Note: the PDK is modified. The flow below ran on ASAP7 with modified .lib files, in which the cells' delays, pin capacitances and power were randomly rescaled. The results are therefore not those of the original ASAP7. The other PDK files (.lef, .gds, wire RC) are unchanged.

File: src/rtl/eth_tx_sched_pkg.sv
// Shared constants and types for the eth_tx round-robin scheduler.
package eth_tx_sched_pkg;

   localparam int BYTE_LEN = 8;

   typedef enum logic [1:0] {
      ETH_TX_SCHED_IDLE   = 2'd0,
      ETH_TX_SCHED_START  = 2'd1,
      ETH_TX_SCHED_ACTIVE = 2'd2
   } state_e;

   function automatic int idx_w(input int n);
      return (n > 1) ? $clog2(n) : 1;
   endfunction

endpackage

File: src/rtl/eth_tx_sched_rr_pick.sv
// Combinational round-robin picker: first set bit at or above ptr_i,
// wrapping modulo N_REQ.
module eth_tx_sched_rr_pick
   import eth_tx_sched_pkg::*;
#(
   parameter int N_REQ = 2,
   parameter int IW    = idx_w(N_REQ)
) (
   input  logic [N_REQ-1:0] req_i,
   input  logic [IW-1:0]    ptr_i,
   output logic [N_REQ-1:0] win_o,
   output logic [IW-1:0]    idx_o
);

   logic [IW:0] j;
   logic        found;

   always_comb begin
      win_o = '0;
      idx_o = '0;
      found = 1'b0;
      j     = '0;
      for (int k = 0; k < N_REQ; k++) begin
         j = {1'b0, ptr_i} + (IW+1)'(k);
         if (j >= (IW+1)'(N_REQ))
            j = j - (IW+1)'(N_REQ);
         if (!found && req_i[j[IW-1:0]]) begin
            found              = 1'b1;
            win_o[j[IW-1:0]]   = 1'b1;
            idx_o              = j[IW-1:0];
         end
      end
   end

endmodule

File: src/rtl/eth_tx_sched.sv
// Round-robin scheduler sharing one eth_tx pipeline among N_REQ sources.
// Optional watchdog abort: define ETH_TX_SCHED_WATCHDOG_EN.
module eth_tx_sched
   import eth_tx_sched_pkg::*;
#(
   parameter int N_REQ       = 2,
   parameter int CNT_WIDTH   = 16,
   parameter int WDOG_CYCLES = 4096
) (
   input  logic                      clk,
   input  logic                      rst,
   input  logic [N_REQ-1:0]          req,
   input  logic [N_REQ-1:0]          req_inclk,
   input  logic [N_REQ*BYTE_LEN-1:0] req_in,
   input  logic [N_REQ-1:0]          req_in_done,
   output logic [N_REQ-1:0]          grant,
   output logic [N_REQ-1:0]          req_readclk,
   output logic                      tx_start,
   output logic                      tx_inclk,
   output logic [BYTE_LEN-1:0]       tx_in,
   output logic                      tx_in_done,
   input  logic                      tx_upstream_readclk,
   input  logic                      tx_done,
   output logic                      tx_abort,
   output logic                      busy,
   output logic [CNT_WIDTH-1:0]      frames_sent
);

   localparam int IW = idx_w(N_REQ);

   state_e               state_q, state_d;
   logic [N_REQ-1:0]     grant_q, grant_d;
   logic [IW-1:0]        gidx_q, gidx_d;
   logic [IW-1:0]        ptr_q, ptr_d;
   logic [CNT_WIDTH-1:0] frames_q, frames_d;
   logic [N_REQ-1:0]     pick_oh;
   logic [IW-1:0]        pick_idx;
   logic                 wdog_hit;

   eth_tx_sched_rr_pick #(
      .N_REQ (N_REQ),
      .IW    (IW)
   ) u_pick (
      .req_i (req),
      .ptr_i (ptr_q),
      .win_o (pick_oh),
      .idx_o (pick_idx)
   );

`ifdef ETH_TX_SCHED_WATCHDOG_EN
   localparam int WW = (WDOG_CYCLES > 1) ? $clog2(WDOG_CYCLES) : 1;

   logic [WW-1:0] wdog_q, wdog_d;

   // Cleared while starting, so it reads 0 on the first ACTIVE cycle.
   always_comb begin
      wdog_d = '0;
      if (state_q == ETH_TX_SCHED_ACTIVE)
         wdog_d = wdog_q + 1'b1;
   end

   always_ff @(posedge clk) begin
      if (rst)
         wdog_q <= '0;
      else
         wdog_q <= wdog_d;
   end

   assign wdog_hit = (state_q == ETH_TX_SCHED_ACTIVE) && !tx_done &&
                     (wdog_q == WW'(WDOG_CYCLES - 1));
`else
   assign wdog_hit = 1'b0;
`endif

   always_ff @(posedge clk) begin
      if (rst) begin
         state_q  <= ETH_TX_SCHED_IDLE;
         grant_q  <= '0;
         gidx_q   <= '0;
         ptr_q    <= '0;
         frames_q <= '0;
      end else begin
         state_q  <= state_d;
         grant_q  <= grant_d;
         gidx_q   <= gidx_d;
         ptr_q    <= ptr_d;
         frames_q <= frames_d;
      end
   end

   always_comb begin
      state_d  = state_q;
      grant_d  = grant_q;
      gidx_d   = gidx_q;
      ptr_d    = ptr_q;
      frames_d = frames_q;
      unique case (state_q)
         ETH_TX_SCHED_IDLE: begin
            if (|req) begin
               state_d = ETH_TX_SCHED_START;
               grant_d = pick_oh;
               gidx_d  = pick_idx;
            end
         end
         ETH_TX_SCHED_START: begin
            state_d = ETH_TX_SCHED_ACTIVE;
         end
         ETH_TX_SCHED_ACTIVE: begin
            if (tx_done || wdog_hit) begin
               state_d = ETH_TX_SCHED_IDLE;
               grant_d = '0;
               ptr_d   = (gidx_q == IW'(N_REQ - 1)) ? '0 : gidx_q + 1'b1;
               if (tx_done)
                  frames_d = frames_q + 1'b1;
            end
         end
         default: begin
            state_d = ETH_TX_SCHED_IDLE;
            grant_d = '0;
         end
      endcase
   end

   always_comb begin
      tx_start    = 1'b0;
      tx_inclk    = 1'b0;
      tx_in       = '0;
      tx_in_done  = 1'b0;
      req_readclk = '0;
      tx_abort    = 1'b0;
      busy        = 1'b1;
      unique case (state_q)
         ETH_TX_SCHED_IDLE: busy = 1'b0;
         ETH_TX_SCHED_START: tx_start = 1'b1;
         ETH_TX_SCHED_ACTIVE: begin
            tx_inclk    = req_inclk[gidx_q];
            tx_in       = req_in[int'(gidx_q)*BYTE_LEN +: BYTE_LEN];
            tx_in_done  = req_in_done[gidx_q];
            req_readclk = grant_q & {N_REQ{tx_upstream_readclk}};
            tx_abort    = wdog_hit;
         end
         default: busy = 1'b0;
      endcase
   end

   assign grant       = grant_q;
   assign frames_sent = frames_q;

endmodule
File: config.mk
export PLATFORM = asap7
export DESIGN_NAME = eth_tx_sched
export DESIGN_NICKNAME = d
export VERILOG_FILES = /design/src/rtl/eth_tx_sched_pkg.sv /design/src/rtl/eth_tx_sched_rr_pick.sv /design/src/rtl/eth_tx_sched.sv
export SDC_FILE = /design/constraint.sdc
export NUM_CORES = 1
export LEC_CHECK = 0
export ABC_AREA = 1
export ABC_CLOCK_PERIOD_IN_PS = 170
export BUFFER_PORTS_ARGS = -buffer_cell BUFx2_ASAP7_75t_R
export CAP_MARGIN = 10
export CORE_MARGIN = 1
export CORE_UTILIZATION = 30
export CORNER = TC
export CTS_CLUSTER_DIAMETER = 50
export DETAILED_ROUTE_END_ITERATION = 8
export HOLD_SLACK_MARGIN = 12.0
export MAX_ROUTING_LAYER = M5
export PLACE_DENSITY = 0.55
export SYNTH_ARGS = -nofsm -noshare
export SYNTH_HDL_FRONTEND = slang
export SYNTH_SLANG_ARGS = --single-unit
export TC_NLDM_LIB_FILES = /design/modified/asap7sc7p5t_AO_RVT_TT_nldm_211120.lib /design/modified/asap7sc7p5t_INVBUF_RVT_TT_nldm_220122.lib /design/modified/asap7sc7p5t_OA_RVT_TT_nldm_211120.lib /design/modified/asap7sc7p5t_SIMPLE_RVT_TT_nldm_211120.lib /design/modified/asap7sc7p5t_SEQ_RVT_TT_nldm_220123.lib
export TNS_END_PERCENT = 50
File: constraint.sdc
# times in ps, capacitances in fF
create_clock -name clk -period 170 [get_ports clk]
set_clock_uncertainty 20 [all_clocks]
set_input_delay 8.5 -clock clk [delete_from_list [all_inputs] [get_ports clk]]
set_output_delay 8.5 -clock clk [all_outputs]
set_load 0.5 [all_outputs]
File: asap7_excerpts/config.mk
# Excerpt of asap7/config.mk
# The design's config.mk overrides what is set with ?=.
export DONT_USE_CELLS          = *x1p*_ASAP7* *xp*_ASAP7*
export DONT_USE_CELLS          += SDF* ICG*
export PLACE_DENSITY ?= 0.60
export MIN_ROUTING_LAYER       ?= M2
export MIN_CLK_ROUTING_LAYER   ?= M4
export MAX_ROUTING_LAYER       ?= M7
File: asap7_excerpts/tech.lef
# Excerpt of asap7/lef/asap7_tech_1x_201209.lef
LAYER M1
  TYPE ROUTING ;
  DIRECTION VERTICAL ;
  PITCH 0.036 ;
  WIDTH 0.018 ;
END M1
LAYER M2
  TYPE ROUTING ;
  DIRECTION HORIZONTAL ;
  WIDTH 0.018 ;
  PITCH 0.045 0.036 ;
END M2
LAYER M3
  TYPE ROUTING ;
  DIRECTION VERTICAL ;
  PITCH 0.036 ;
  WIDTH 0.018 ;
END M3
LAYER M4
  TYPE ROUTING ;
  DIRECTION HORIZONTAL ;
  PITCH 0.048 ;
  WIDTH 0.024 ;
END M4
LAYER M5
  TYPE ROUTING ;
  DIRECTION VERTICAL ;
  PITCH 0.048 ;
  WIDTH 0.024 ;
END M5
LAYER M6
  TYPE ROUTING ;
  DIRECTION HORIZONTAL ;
  PITCH 0.064 ;
  WIDTH 0.032 ;
END M6
LAYER M7
  TYPE ROUTING ;
  DIRECTION VERTICAL ;
  PITCH 0.064 ;
  WIDTH 0.032 ;
  TYPE ROUTING ;
  DIRECTION VERTICAL ;
END M7
# Excerpt of asap7/lef/asap7sc7p5t_28_R_1x_220121a.lef
SITE asap7sc7p5t
  CLASS CORE ;
  SIZE 0.054 BY 0.270 ;
END asap7sc7p5t
File: asap7_excerpts/setRC.tcl
# Excerpt of asap7/setRC.tcl
# Resistance in kohm and capacitance in fF, per um of wire. Final timing uses extracted values instead.
set_layer_rc -layer M2 -resistance 4.62311E-02 -capacitance 1.84542E-01
set_layer_rc -layer M3 -resistance 3.63251E-02 -capacitance 1.53955E-01
set_layer_rc -layer M4 -resistance 2.03083E-02 -capacitance 1.89434E-01
set_layer_rc -layer M5 -resistance 1.93005E-02 -capacitance 1.71593E-01
set_layer_rc -layer M6 -resistance 1.18619E-02 -capacitance 1.76146E-01
set_layer_rc -layer M7 -resistance 1.25311E-02 -capacitance 1.47030E-01
set_wire_rc -signal -resistance 3.23151E-02 -capacitance 1.73323E-01
set_wire_rc -clock -resistance 5.13971E-02 -capacitance 1.44549E-01
File: asap7_excerpts/modified/cells.lib
/* modified .lib: these are not the original PDK's values */
/* An excerpt, not the whole library; the values are the modified ones that the flow read. It holds,
   for a selection of cell families, the type with the most total area after synthesis. It also
   covers part of the worst setup path after synthesis. Delay tables are given for some arcs of that
   path, cut to the rows and columns near its slews and loads. Further tables are examples, with
   their first few index points only. Units and nominal conditions, the same in each file, are given
   once. Other cells, attributes and tables are omitted. */
/* /design/modified/asap7sc7p5t_AO_RVT_TT_nldm_211120.lib (modified) */
library (asap7sc7p5t_AO_RVT_TT_nldm_211120) {
  delay_model : table_lookup;
  capacitive_load_unit (1,ff);
  leakage_power_unit : "1pW";
  time_unit : "1ps";
  voltage_unit : "1V";
  nom_voltage : 0.7;
  lu_table_template (delay_template_7x7_x1) {
    variable_1 : input_net_transition;
    variable_2 : total_output_net_capacitance;
  }
  cell (AOI21x1_ASAP7_75t_R) {
    area : 0.11664;
    leakage_power () {
      value : 269.153;
    }
    pin (Y) {
      direction : output;
      function : "(!A1 * !B) + (!A2 * !B)";
      timing () {
        related_pin : "A1";
        timing_sense : negative_unate;
        timing_type : combinational;
        cell_rise (delay_template_7x7_x1) {
          index_1 ("5, 10");
          index_2 ("0.36, 0.72, 1.44");
          values ( \
            "7.97727, 9.46912, 12.3357", \
            "9.19492, 10.6726, 13.5563" \
          );
        }
      }
    }
    pin (A1) {
      direction : input;
      capacitance : 0.901141;
    }
    pin (A2) {
      direction : input;
      capacitance : 0.780264;
    }
    pin (B) {
      direction : input;
      capacitance : 0.91884;
    }
  }
}
/* /design/modified/asap7sc7p5t_INVBUF_RVT_TT_nldm_220122.lib (modified) */
library (asap7sc7p5t_INVBUF_RVT_TT_nldm_211120) {
  lu_table_template (delay_template_7x7_x1) {
    variable_1 : input_net_transition;
    variable_2 : total_output_net_capacitance;
  }
  cell (BUFx2_ASAP7_75t_R) {
    area : 0.0729;
    leakage_power () {
      value : 215.553;
    }
    pin (Y) {
      direction : output;
      function : "A";
      timing () {
        related_pin : "A";
        timing_sense : positive_unate;
        timing_type : combinational;
        cell_rise (delay_template_7x7_x1) {
          index_1 ("5, 10, 20");
          index_2 ("1.44, 2.88, 5.76");
          values ( \
            "15.9394, 19.0601, 24.6836", \
            "17.6125, 20.6677, 26.3942", \
            "20.6532, 23.729, 29.3276" \
          );
        }
      }
    }
    pin (A) {
      direction : input;
      capacitance : 0.486194;
    }
  }
  cell (INVx1_ASAP7_75t_R) {
    area : 0.04374;
    leakage_power () {
      value : 104.364;
    }
    pin (Y) {
      direction : output;
      function : "!A";
    }
    pin (A) {
      direction : input;
      capacitance : 0.576533;
    }
  }
  cell (INVx4_ASAP7_75t_R) {
    area : 0.08748;
    pin (Y) {
      direction : output;
      function : "!A";
      timing () {
        related_pin : "A";
        timing_sense : negative_unate;
        timing_type : combinational;
        cell_fall (delay_template_7x7_x1) {
          index_1 ("20, 40, 80");
          index_2 ("2.88, 5.76, 11.52");
          values ( \
            "10.1718, 13.7142, 19.1664", \
            "13.322, 18.2753, 25.6109", \
            "17.3425, 24.1985, 34.3817" \
          );
        }
      }
    }
    pin (A) {
      direction : input;
      capacitance : 2.1729;
    }
  }
}
/* /design/modified/asap7sc7p5t_OA_RVT_TT_nldm_211120.lib (modified) */
library (asap7sc7p5t_OA_RVT_TT_nldm_211120) {
  lu_table_template (delay_template_7x7_x1) {
    variable_1 : input_net_transition;
    variable_2 : total_output_net_capacitance;
  }
  cell (OA21x2_ASAP7_75t_R) {
    area : 0.10206;
    leakage_power () {
      value : 288.072;
    }
    pin (Y) {
      direction : output;
      function : "(A1 * B) + (A2 * B)";
      timing () {
        related_pin : "A1";
        timing_sense : positive_unate;
        timing_type : combinational;
        cell_rise (delay_template_7x7_x1) {
          index_1 ("5, 10");
          index_2 ("1.44, 2.88, 5.76");
          values ( \
            "21.2452, 24.9598, 31.4071", \
            "22.7771, 26.4892, 32.9284" \
          );
        }
      }
    }
    pin (A1) {
      direction : input;
      capacitance : 0.538043;
    }
    pin (A2) {
      direction : input;
      capacitance : 0.567344;
    }
    pin (B) {
      direction : input;
      capacitance : 0.555474;
    }
  }
}
/* /design/modified/asap7sc7p5t_SIMPLE_RVT_TT_nldm_211120.lib (modified) */
library (asap7sc7p5t_SIMPLE_RVT_TT_nldm_211120) {
  lu_table_template (delay_template_7x7_x1) {
    variable_1 : input_net_transition;
    variable_2 : total_output_net_capacitance;
  }
  power_lut_template (power_template_7x7_x1) {
    variable_1 : input_transition_time;
    variable_2 : total_output_net_capacitance;
  }
  cell (AND3x1_ASAP7_75t_R) {
    area : 0.08748;
    leakage_power () {
      value : 245.854;
    }
    pin (Y) {
      direction : output;
      function : "(A * B * C)";
      timing () {
        related_pin : "A";
        timing_sense : positive_unate;
        timing_type : combinational;
        cell_rise (delay_template_7x7_x1) {
          index_1 ("5, 10");
          index_2 ("0.72, 1.44");
          values ( \
            "20.808, 24.4013", \
            "22.039, 25.6773" \
          );
        }
      }
    }
    pin (A) {
      direction : input;
      capacitance : 0.642833;
    }
    pin (B) {
      direction : input;
      capacitance : 0.602786;
    }
    pin (C) {
      direction : input;
      capacitance : 0.601996;
    }
  }
  cell (NAND2x1_ASAP7_75t_R) {
    area : 0.08748;
    leakage_power () {
      value : 114.957;
    }
    pin (Y) {
      direction : output;
      function : "(!A) + (!B)";
      internal_power () {
        related_pin : "B";
        rise_power (power_template_7x7_x1) {
          index_1 ("5, 10");
          index_2 ("0.72, 1.44, 2.88");
          values ( \
            "0.114398, 0.118949, 0.122634", \
            "0.109898, 0.113463, 0.117587" \
          );
        }
      }
    }
    pin (A) {
      direction : input;
      capacitance : 0.752539;
    }
    pin (B) {
      direction : input;
      capacitance : 0.752652;
    }
  }
  cell (NAND3x2_ASAP7_75t_R) {
    area : 0.2916;
    pin (Y) {
      direction : output;
      function : "(!A) + (!B) + (!C)";
      timing () {
        related_pin : "A";
        timing_sense : negative_unate;
        timing_type : combinational;
        cell_rise (delay_template_7x7_x1) {
          index_1 ("5, 10, 20");
          index_2 ("5.76, 11.52");
          values ( \
            "14.4296, 23.2367", \
            "15.7372, 24.5559", \
            "18.3716, 27.2794" \
          );
        }
      }
    }
    pin (A) {
      direction : input;
      capacitance : 2.00932;
    }
    pin (B) {
      direction : input;
      capacitance : 1.96412;
    }
    pin (C) {
      direction : input;
      capacitance : 1.81235;
    }
  }
  cell (NOR2x1_ASAP7_75t_R) {
    area : 0.08748;
    leakage_power () {
      value : 126.377;
    }
    pin (Y) {
      direction : output;
      function : "(!A * !B)";
      timing () {
        related_pin : "B";
        timing_sense : negative_unate;
        timing_type : combinational;
        cell_fall (delay_template_7x7_x1) {
          index_1 ("10, 20");
          index_2 ("0.72, 1.44, 2.88");
          values ( \
            "6.61445, 8.42544, 12.0047", \
            "8.52793, 10.8289, 14.5029" \
          );
        }
      }
      internal_power () {
        related_pin : "B";
        rise_power (power_template_7x7_x1) {
          index_1 ("5, 10, 20");
          index_2 ("0.72, 1.44, 2.88");
          values ( \
            "0.14141, 0.144182, 0.146173", \
            "0.136927, 0.141191, 0.142374", \
            "0.133849, 0.136121, 0.138646" \
          );
        }
      }
    }
    pin (A) {
      direction : input;
      capacitance : 0.801088;
    }
    pin (B) {
      direction : input;
      capacitance : 0.813744;
    }
  }
  cell (NOR2x2_ASAP7_75t_R) {
    area : 0.1458;
    pin (Y) {
      direction : output;
      function : "(!A * !B)";
      timing () {
        related_pin : "B";
        timing_sense : negative_unate;
        timing_type : combinational;
        cell_fall (delay_template_7x7_x1) {
          index_1 ("20, 40, 80");
          index_2 ("1.44, 2.88");
          values ( \
            "8.61677, 10.9099", \
            "11.2552, 14.4113", \
            "14.86, 19.0853" \
          );
        }
      }
    }
    pin (A) {
      direction : input;
      capacitance : 1.54463;
    }
    pin (B) {
      direction : input;
      capacitance : 1.64066;
    }
  }
  cell (OR3x1_ASAP7_75t_R) {
    area : 0.08748;
    leakage_power () {
      value : 244.991;
    }
    pin (Y) {
      direction : output;
      function : "(A) + (B) + (C)";
      timing () {
        related_pin : "A";
        timing_sense : positive_unate;
        timing_type : combinational;
        cell_rise (delay_template_7x7_x1) {
          index_1 ("5, 10");
          index_2 ("0.72, 1.44");
          values ( \
            "9.18024, 11.2918", \
            "10.3365, 12.4441" \
          );
        }
      }
    }
    pin (A) {
      direction : input;
      capacitance : 0.496868;
    }
    pin (B) {
      direction : input;
      capacitance : 0.464572;
    }
    pin (C) {
      direction : input;
      capacitance : 0.464812;
    }
  }
  cell (TIELOx1_ASAP7_75t_R) {
    area : 0.04374;
    leakage_power () {
      value : 2.89728;
    }
    pin (L) {
      direction : output;
      function : "0";
    }
  }
}
/* /design/modified/asap7sc7p5t_SEQ_RVT_TT_nldm_220123.lib (modified) */
library (asap7sc7p5t_SEQ_RVT_TT_nldm_220123) {
  lu_table_template (delay_template_7x7) {
    variable_1 : input_net_transition;
    variable_2 : total_output_net_capacitance;
  }
  power_lut_template (passive_power_template_7x1) {
    variable_1 : input_transition_time;
  }
  cell (DFFHQNx1_ASAP7_75t_R) {
    area : 0.2916;
    leakage_power () {
      value : 436.5;
    }
    pin (QN) {
      direction : output;
      function : "IQN";
      timing () {
        related_pin : "CLK";
        timing_sense : non_unate;
        timing_type : rising_edge;
        cell_rise (delay_template_7x7) {
          index_1 ("5, 10");
          index_2 ("2.88, 5.76");
          values ( \
            "45.9651, 56.2119", \
            "47.2994, 57.5449" \
          );
        }
      }
    }
    pin (CLK) {
      direction : input;
      capacitance : 0.541199;
      internal_power () {
        when : "(!D * !QN)";
        fall_power (passive_power_template_7x1) {
          index_1 ("5, 10");
          values ( \
            "0.4935, 0.490548" \
          );
        }
      }
    }
    pin (D) {
      direction : input;
      capacitance : 0.637057;
    }
    ff (IQN,IQNN) {
      clocked_on : "CLK";
      next_state : "!D";
    }
  }
}
(results with the modified .lib)
## Yosys cells after proc, flatten, opt, wreduce, memory -nomap -nowiden

Cells that the tools add are included.

| storage, ports and cells | value |
|---|---|
| register bits | 22 |
| bits in latches | 0 |
| RAM bits | 0 |
| ROM bits | 0 |
| input bits | 26 |
| output and inout bits | 33 |
| logic and storage cells | 67 |
| memories kept | 0 |

| operators by class | value |
|---|---|
| add/sub/neg operators | 5 |
| multiply operators | 0 |
| divide/modulo/power cells | 0 |
| $lt $le $gt $ge | 7 |
| equal/unequal tests | 4 |
| shift operators | 1 |
| mux-type cells | 31 |
| bitwise operators | 3 |
| reductions and logical operators | 11 |

Operators by type and width:

| operator | number |
|---|---|
| 1-bit 2-to-1 mux | 20 |
| 16-bit by 1-bit adder with 16-bit output, second input constant | 1 |
| 16-bit by 5-bit variable part select with 8-bit output | 1 |
| 2-bit 2-to-1 mux | 6 |
| 2-bit case mux with 3 select lines | 2 |
| 8-bit 2-to-1 mux | 1 |
| 1-bit by 2-bit less-than comparator with 1-bit output, second input constant | 3 |
| 2-bit AND reduction | 3 |
| 2-bit != test, second input constant | 2 |
| 2-bit OR reduction | 2 |
| 1-bit logical AND | 3 |
| 3-bit AND reduction | 1 |
| 1-bit by 1-bit adder with 2-bit output, second input constant | 1 |
| 2-bit AND | 1 |
| 1-bit demux with 1-bit select | 2 |
| 2-bit by 1-bit == test with 1-bit output, second input constant | 1 |
| 2-bit == test, second input constant | 1 |
| 1-bit greater-or-equal comparator, second input constant | 2 |
| 1-bit by 2-bit greater-or-equal comparator with 1-bit output, second input constant | 1 |
| 2-bit greater-or-equal comparator, second input constant | 1 |
| 2-bit logical NOT | 1 |
| 2-bit OR | 1 |
| 1-bit subtractor, second input constant | 2 |
| 1-bit adder, second input constant | 1 |
| 2 further kinds | 2 |

## Logic depth before layout (Yosys ltp)

| depth | value |
|---|---|
| depth in word-level cells | 11 |
| depth in mapped cells | 7 |
| mapped depth without buffers | 7 |

## Hierarchy

From an unflattened synthesis, not the netlist that was laid out.

| unflattened totals | value |
|---|---|
| cell total of the unflattened synthesis | 191 |
| area total of the unflattened synthesis | 22.118 um^2 |

By module, submodules not included:

| module | times used | cells an instance | area an instance (um^2) | seq. area each (um^2) |
|---|---|---|---|---|
| eth_tx_sched | 1 | 185 | 21.651 | 6.415 |
| eth_tx_sched_rr_pick | 1 | 6 | 0.467 | 0.000 |

## Least setup slack after synthesis

No wires, ideal clock.

| path | value |
|---|---|
| path type | reg-to-reg |
| from | reg state_q[1] |
| to | reg frames_q[9], in the netlist frames_sent[9] |
| library setup time | 15.5 ps |
| data arrival time | 137.1 ps |
| required time | 134.5 ps |
| setup slack | -2.6 ps |
| stages on the path, launching flop included | 7 |
| buffers on the path | 0 |
| period minus slack after synthesis | 172.6 ps |
| cells stage by stage | DFFHQNx1 -> INVx4 -> NAND3x2 -> NOR2x2 -> NAND2x1 -> NOR2x1 -> NOR3x1 |

| between the ends | value |
|---|---|
| word-level cells in the longest chain between the ends | 2 |

Ends and longest elaborated chain:

| item | line | text |
|---|---|---|
| start, declared | eth_tx_sched.sv:31 | `state_e state_q, state_d;` |
| start signal, assigned | eth_tx_sched.sv:83 | `state_q <= state_d;` |
| 2-bit == test | eth_tx_sched.sv:97 | `unique case (state_q)` |
| 2-bit AND reduction (no line) | -- |  |
| end signal, assigned | eth_tx_sched.sv:87 | `frames_q <= frames_d;` |
| end, declared | eth_tx_sched.sv:35 | `logic [CNT_WIDTH-1:0] frames_q, frames_d;` |

Every way passes these cells.
A chain may end at the register's enable or synchronous reset.

## Worst setup path in the final report

| path | value |
|---|---|
| from | reg state_q[1] |
| to | out busy |

| between the ends | value |
|---|---|
| word-level cells in the longest chain between the ends | 3 |
| elaborated cells between the ends (all ways) | 4 |
| classes of those cells | eq/ne (2); mux (1); reduce/logical (1) |

Ends and longest elaborated chain:

| item | line | text |
|---|---|---|
| 2-bit == test / 2-bit by 1-bit == test with 1-bit output (equally long branches) | eth_tx_sched.sv:132 | `unique case (state_q)` |
| 2-bit OR reduction (no line) * | -- |  |
| 1-bit 2-to-1 mux * | eth_tx_sched.sv:132 |  |
| end, declared | eth_tx_sched.sv:25 | `output logic busy,` |

Every way passes the cells marked *; elsewhere a longest branch is shown, timed or not.

## Use of the excerpt's cells after synthesis

Instances and area:

| cell type | number | area (um^2) |
|---|---|---|
| DFFHQNx1 | 22 | 6.415 |
| NAND2x1 | 30 | 2.624 |
| NOR2x1 | 29 | 2.537 |
| OA21x2 | 20 | 2.041 |
| AOI21x1 | 11 | 1.283 |
| INVx1 | 23 | 1.006 |
| NOR2x2 | 6 | 0.875 |
| AND3x1 | 5 | 0.437 |
| BUFx2 | 4 | 0.292 |
| NAND3x2 | 1 | 0.292 |
| INVx4 | 2 | 0.175 |
| OR3x1 | 2 | 0.175 |
| TIELOx1 | 1 | 0.044 |
| types not in the excerpt (11) | 32 | 4.418 |
| total | 188 | 22.614 |

## Cell delays on the worst setup path before layout

No wires, ideal clock.

| start of the path | value |
|---|---|
| path type | reg-to-reg |
| launch clock arrival | 0.0 ps |

Arc by arc:

| cell type | arc | edge in and out | input slew (ps) | fanout | load (fF) | cell delay (ps) | arrival at the output (ps) |
|---|---|---|---|---|---|---|---|
| DFFHQNx1 | CLK to QN | rise to rise | 0.0 | 4 | 5.33 | 53.4 | 53.4 |
| INVx4 | A to Y | rise to fall | 44.1 | 4 | 3.69 | 15.2 | 68.5 |
| NAND3x2 | A to Y | fall to rise | 16.8 | 7 | 8.24 | 21.3 | 89.9 |
| NOR2x2 | B to Y | rise to fall | 37.6 | 4 | 2.86 | 14.0 | 103.8 |
| NAND2x1 | B to Y | fall to rise | 14.3 | 2 | 1.74 | 12.0 | 115.8 |
| NOR2x1 | B to Y | rise to fall | 18.5 | 2 | 1.83 | 11.5 | 127.3 |
| NOR3x1 | B to Y | fall to rise | 14.4 | 1 | 0.64 | 9.8 | 137.1 |

| at the end point | value |
|---|---|
| data arrival time | 137.1 ps |
| required time | 134.5 ps |
| setup slack | -2.6 ps |

(results with the modified .lib)
==> results.yml <==
status:
  outcome: "complete, but fails checks"
  violations: "setup timing"
cts:
  clk_latency_ps: 47
  cts_buffers: 3
  clock_path_buffers: 2
  clkSinkCount: 22
  clk_pin_slew_ps: 40
  cts_tree: "built"
  clock-root-buffer: "BUFx2"
  htree_levels: 1
critical_path:
  worstReg2RegEnd: "frames_sent[10]$_SDFFE_PP0P_"
  max_stage_delay_ps: 60
  path_cells: "BUFx3, INVx4, NAND2x2, BUFx3, NAND2x1, BUFx3"
  crit_top_cell: "BUFx3"
  critPathTopFamily: "buffers and inverters"
  cp-end-kind: "primary output"
  critPathMaxFanout: 4
  worst-r2r-cell-count: 8
  cp.arrival_ps: 187
  crit_type: "reg -> out"
  reg2reg_from: "state_q[1]$_SDFFE_PP0P_"
  crit_required_ps: 142
  cp_slowest_cell: "DFFHQNx1"
  worst_setup_path_start_kind: "flop"
  critPathBufInv: 4
  reg2reg_slack_ps: -44
logic_synthesis:
  syn_nets: 214
  ys_ff_latch: 22
  post_synth.cell_area_avg_um2: 0.1203
  yosysWarnings: 1
  syn_area_um2: 22.61
  synthCells: 188
  synth-main-ff-cell: "DFFHQNx1"
  yosysUniqueCellTypes: 24
  ys_seq_area_share_pct: 28.37
  async_flop_share_pct: 0
cells_and_area:
  layout.nets: 322
  syn_to_final_growth_pct: 49.84
  drive_above_1_share_pct: 57.63
  diodes: 0
  fill_cells: 398
  fin_area_um2: 33.88
sta:
  max_freq_mhz: 4639
  fin_crit_ps: 215.5
  setup_viol: 36
  setup_slack_ps: -45.54
  drv_slew: 0
  period_share_pct: 126.8
  worst-slew-pin-transition_ps: 43.95
  hold_violations: 0
  rsz0062_at_grt: "true"
  slew-limit-headroom_pct: 86.27
floorplanning:
  rows: 31
  die_h_um: 10.68
  die_area_um2: 114.1
  ios: 59
  core_area_um2: 72.32
  start_util_pct: 31.27
  die_x_um: 10.68
pwr:
  power.total_uw: 282.1
  p_leak_nw: 57.08
  ir_worst_vdd_mv: 2.257
  power_density_nw_per_um2: 8325
hold_path:
  holdPathStages: 7
  hp-start: "req[1]"
  hp-class: "in -> reg"
  hold_end: "state_q[0]$_SDFFE_PP0P_"
placed_design:
  io_buffers: 57
  hpwl_um: 376.2
  gp_congestion: 0.5284
  placed_area_um2: 29.87
drt:
  drt_iter0_markers: 38
  wl_um: 487
  drc: 0
  avgViaCountPerCell: 5.157
  via_count: 1841
  dr.pass1.iters: 2
  wire_per_inst_um: 1.364
  ant_nets: 0
grt:
  grt_pass1_vias: 1835
  grt_max_degree: 14
  gr-usage-all-layers_pct: 7.043
  grt_pass1_wl_um: 798
  overflow: 0
job:
  maxCapViolCount: 0
## worst max path at each step
stage	startpoint	cells past startpoint	slack [ps]	to
6_report	state_q[1]$_SDFFE_PP0P_	6	-46	busy
2_1_floorplan	state_q[1]$_SDFFE_PP0P_	6	-3	frames_sent[9]$_SDFFE_PP0P_
3_3_place_gp	state_q[1]$_SDFFE_PP0P_	6	-8	frames_sent[9]$_SDFFE_PP0P_
4_1_cts	state_q[0]$_SDFFE_PP0P_	5	-46	tx_in[4]
5_1_grt	state_q[1]$_SDFFE_PP0P_	6	-53	busy
3_5_place_dp	state_q[1]$_SDFFE_PP0P_	6	-8	frames_sent[9]$_SDFFE_PP0P_
## cell families after synthesis
group                  after synthesis  share of synthesized area, %
AND/OR/NAND/NOR                     92                         43.65
AO/OA/AOI/OAI                       38                         18.70
buffers and inverters               35                         9.091
flip-flops                          22                         28.37
other                                1                        0.1934
## where the power goes
group	switching (mW)	internal, mW
sequential	0.00318	0.135
clock	0.0525	0.0182
combinational	0.0394	0.0333
total	0.0951	0.187
## final cells by class
class                           instances  area [µm²]  area share, %
Sequential cell                        22       6.430          18.98
Multi-Input combinational cell        131       14.54          42.90
Tie cell                                1     0.04374         0.1291
Clock buffer                            4      0.3645          1.076
Timing Repair Buffer                  109       9.156          27.02
Tap cell                               62       1.808          5.336
Inverter                               28       1.545          4.561
## flip-flops by register name (all words and copies together) (netlist names)
register,flops
ptr_q,1
state_q,2
grant,2
frames_sent,16
gidx_q,1
## timing repair
| item | in CTS | in global routing |
|---|---|---|
| setup endpoints to repair | 35 | 48 |
| hold buffers | 15 | 0 |
| hold endpoints to repair | 22 | 0 |
| pin swaps | 8 | 12 |
| gates cloned | 1 | 0 |
| setup buffers | 11 | 4 |
| resized for setup | 31 | 19 |
## placed cells by master (no fill, tap or decap), types with 3 or more instances in the layout
cell type / instances
BUFx3: 55
BUFx2: 51
NOR2x1: 28
NAND2x1: 26
DFFHQNx1: 21
OA21x2: 20
INVx2: 14
INVx1: 11
AOI21x1: 11
NAND3x1: 10
NOR2x2: 8
NAND2x2: 6
BUFx6f: 6
AND3x1: 5
OAI21x1: 4
AND2x2: 3
NOR3x1: 3
## per-stage QoR
stage          setup TNS [ps]  setup slack (ps)  util, %  hold slack [ps]  instances
6_report                -1340            -45.54    46.85            14.92        357
5_1_grt                 -1591            -52.72    46.85            16.36        357
4_1_cts                 -1331            -46.41    45.83            12.64        353
3_5_place_dp           -75.03            -7.561    41.31            19.53        322
3_3_place_gp           -61.77            -7.636    41.31            19.68        322
2_1_floorplan          -2.518            -2.518        -          -0.9378        188
## worst reg2reg max path, delay by kind of cell (launching register included)
family | cells | stage delay (ps)
AND/OR/NAND/NOR | 5 | 73
flip-flops | 1 | 61
buffers and inverters | 3 | 51
## cell usage after synthesis (2+ instances only)
cell type	instances	area share, %
NAND2x1	30	12
NOR2x1	29	11
INVx1	23	4.4
DFFHQNx1	22	28
OA21x2	20	9.0
AOI21x1	11	5.7
NAND3x1	10	7.1
NOR2x2	6	3.9
AND3x1	5	1.9
BUFx2	4	1.3
OAI21x1	4	2.1
AND2x2	3	1.2
INVx2	3	0.77
NOR3x1	3	2.1
AOI211x1	2	1.5
BUFx6f	2	1.3
INVx4	2	0.77
NAND2x2	2	1.3
OR3x1	2	0.77
## per-layer routing
layer	vias to the layer above	track usage, %	routed length, µm
M5	0	2.363	33
M6	0	-	0
M1	801	-	-
M4	42	1.623	26
M7	-	-	0
M2	920	11.91	201
M3	78	10.50	225
(Power assumes the default switching activity.)
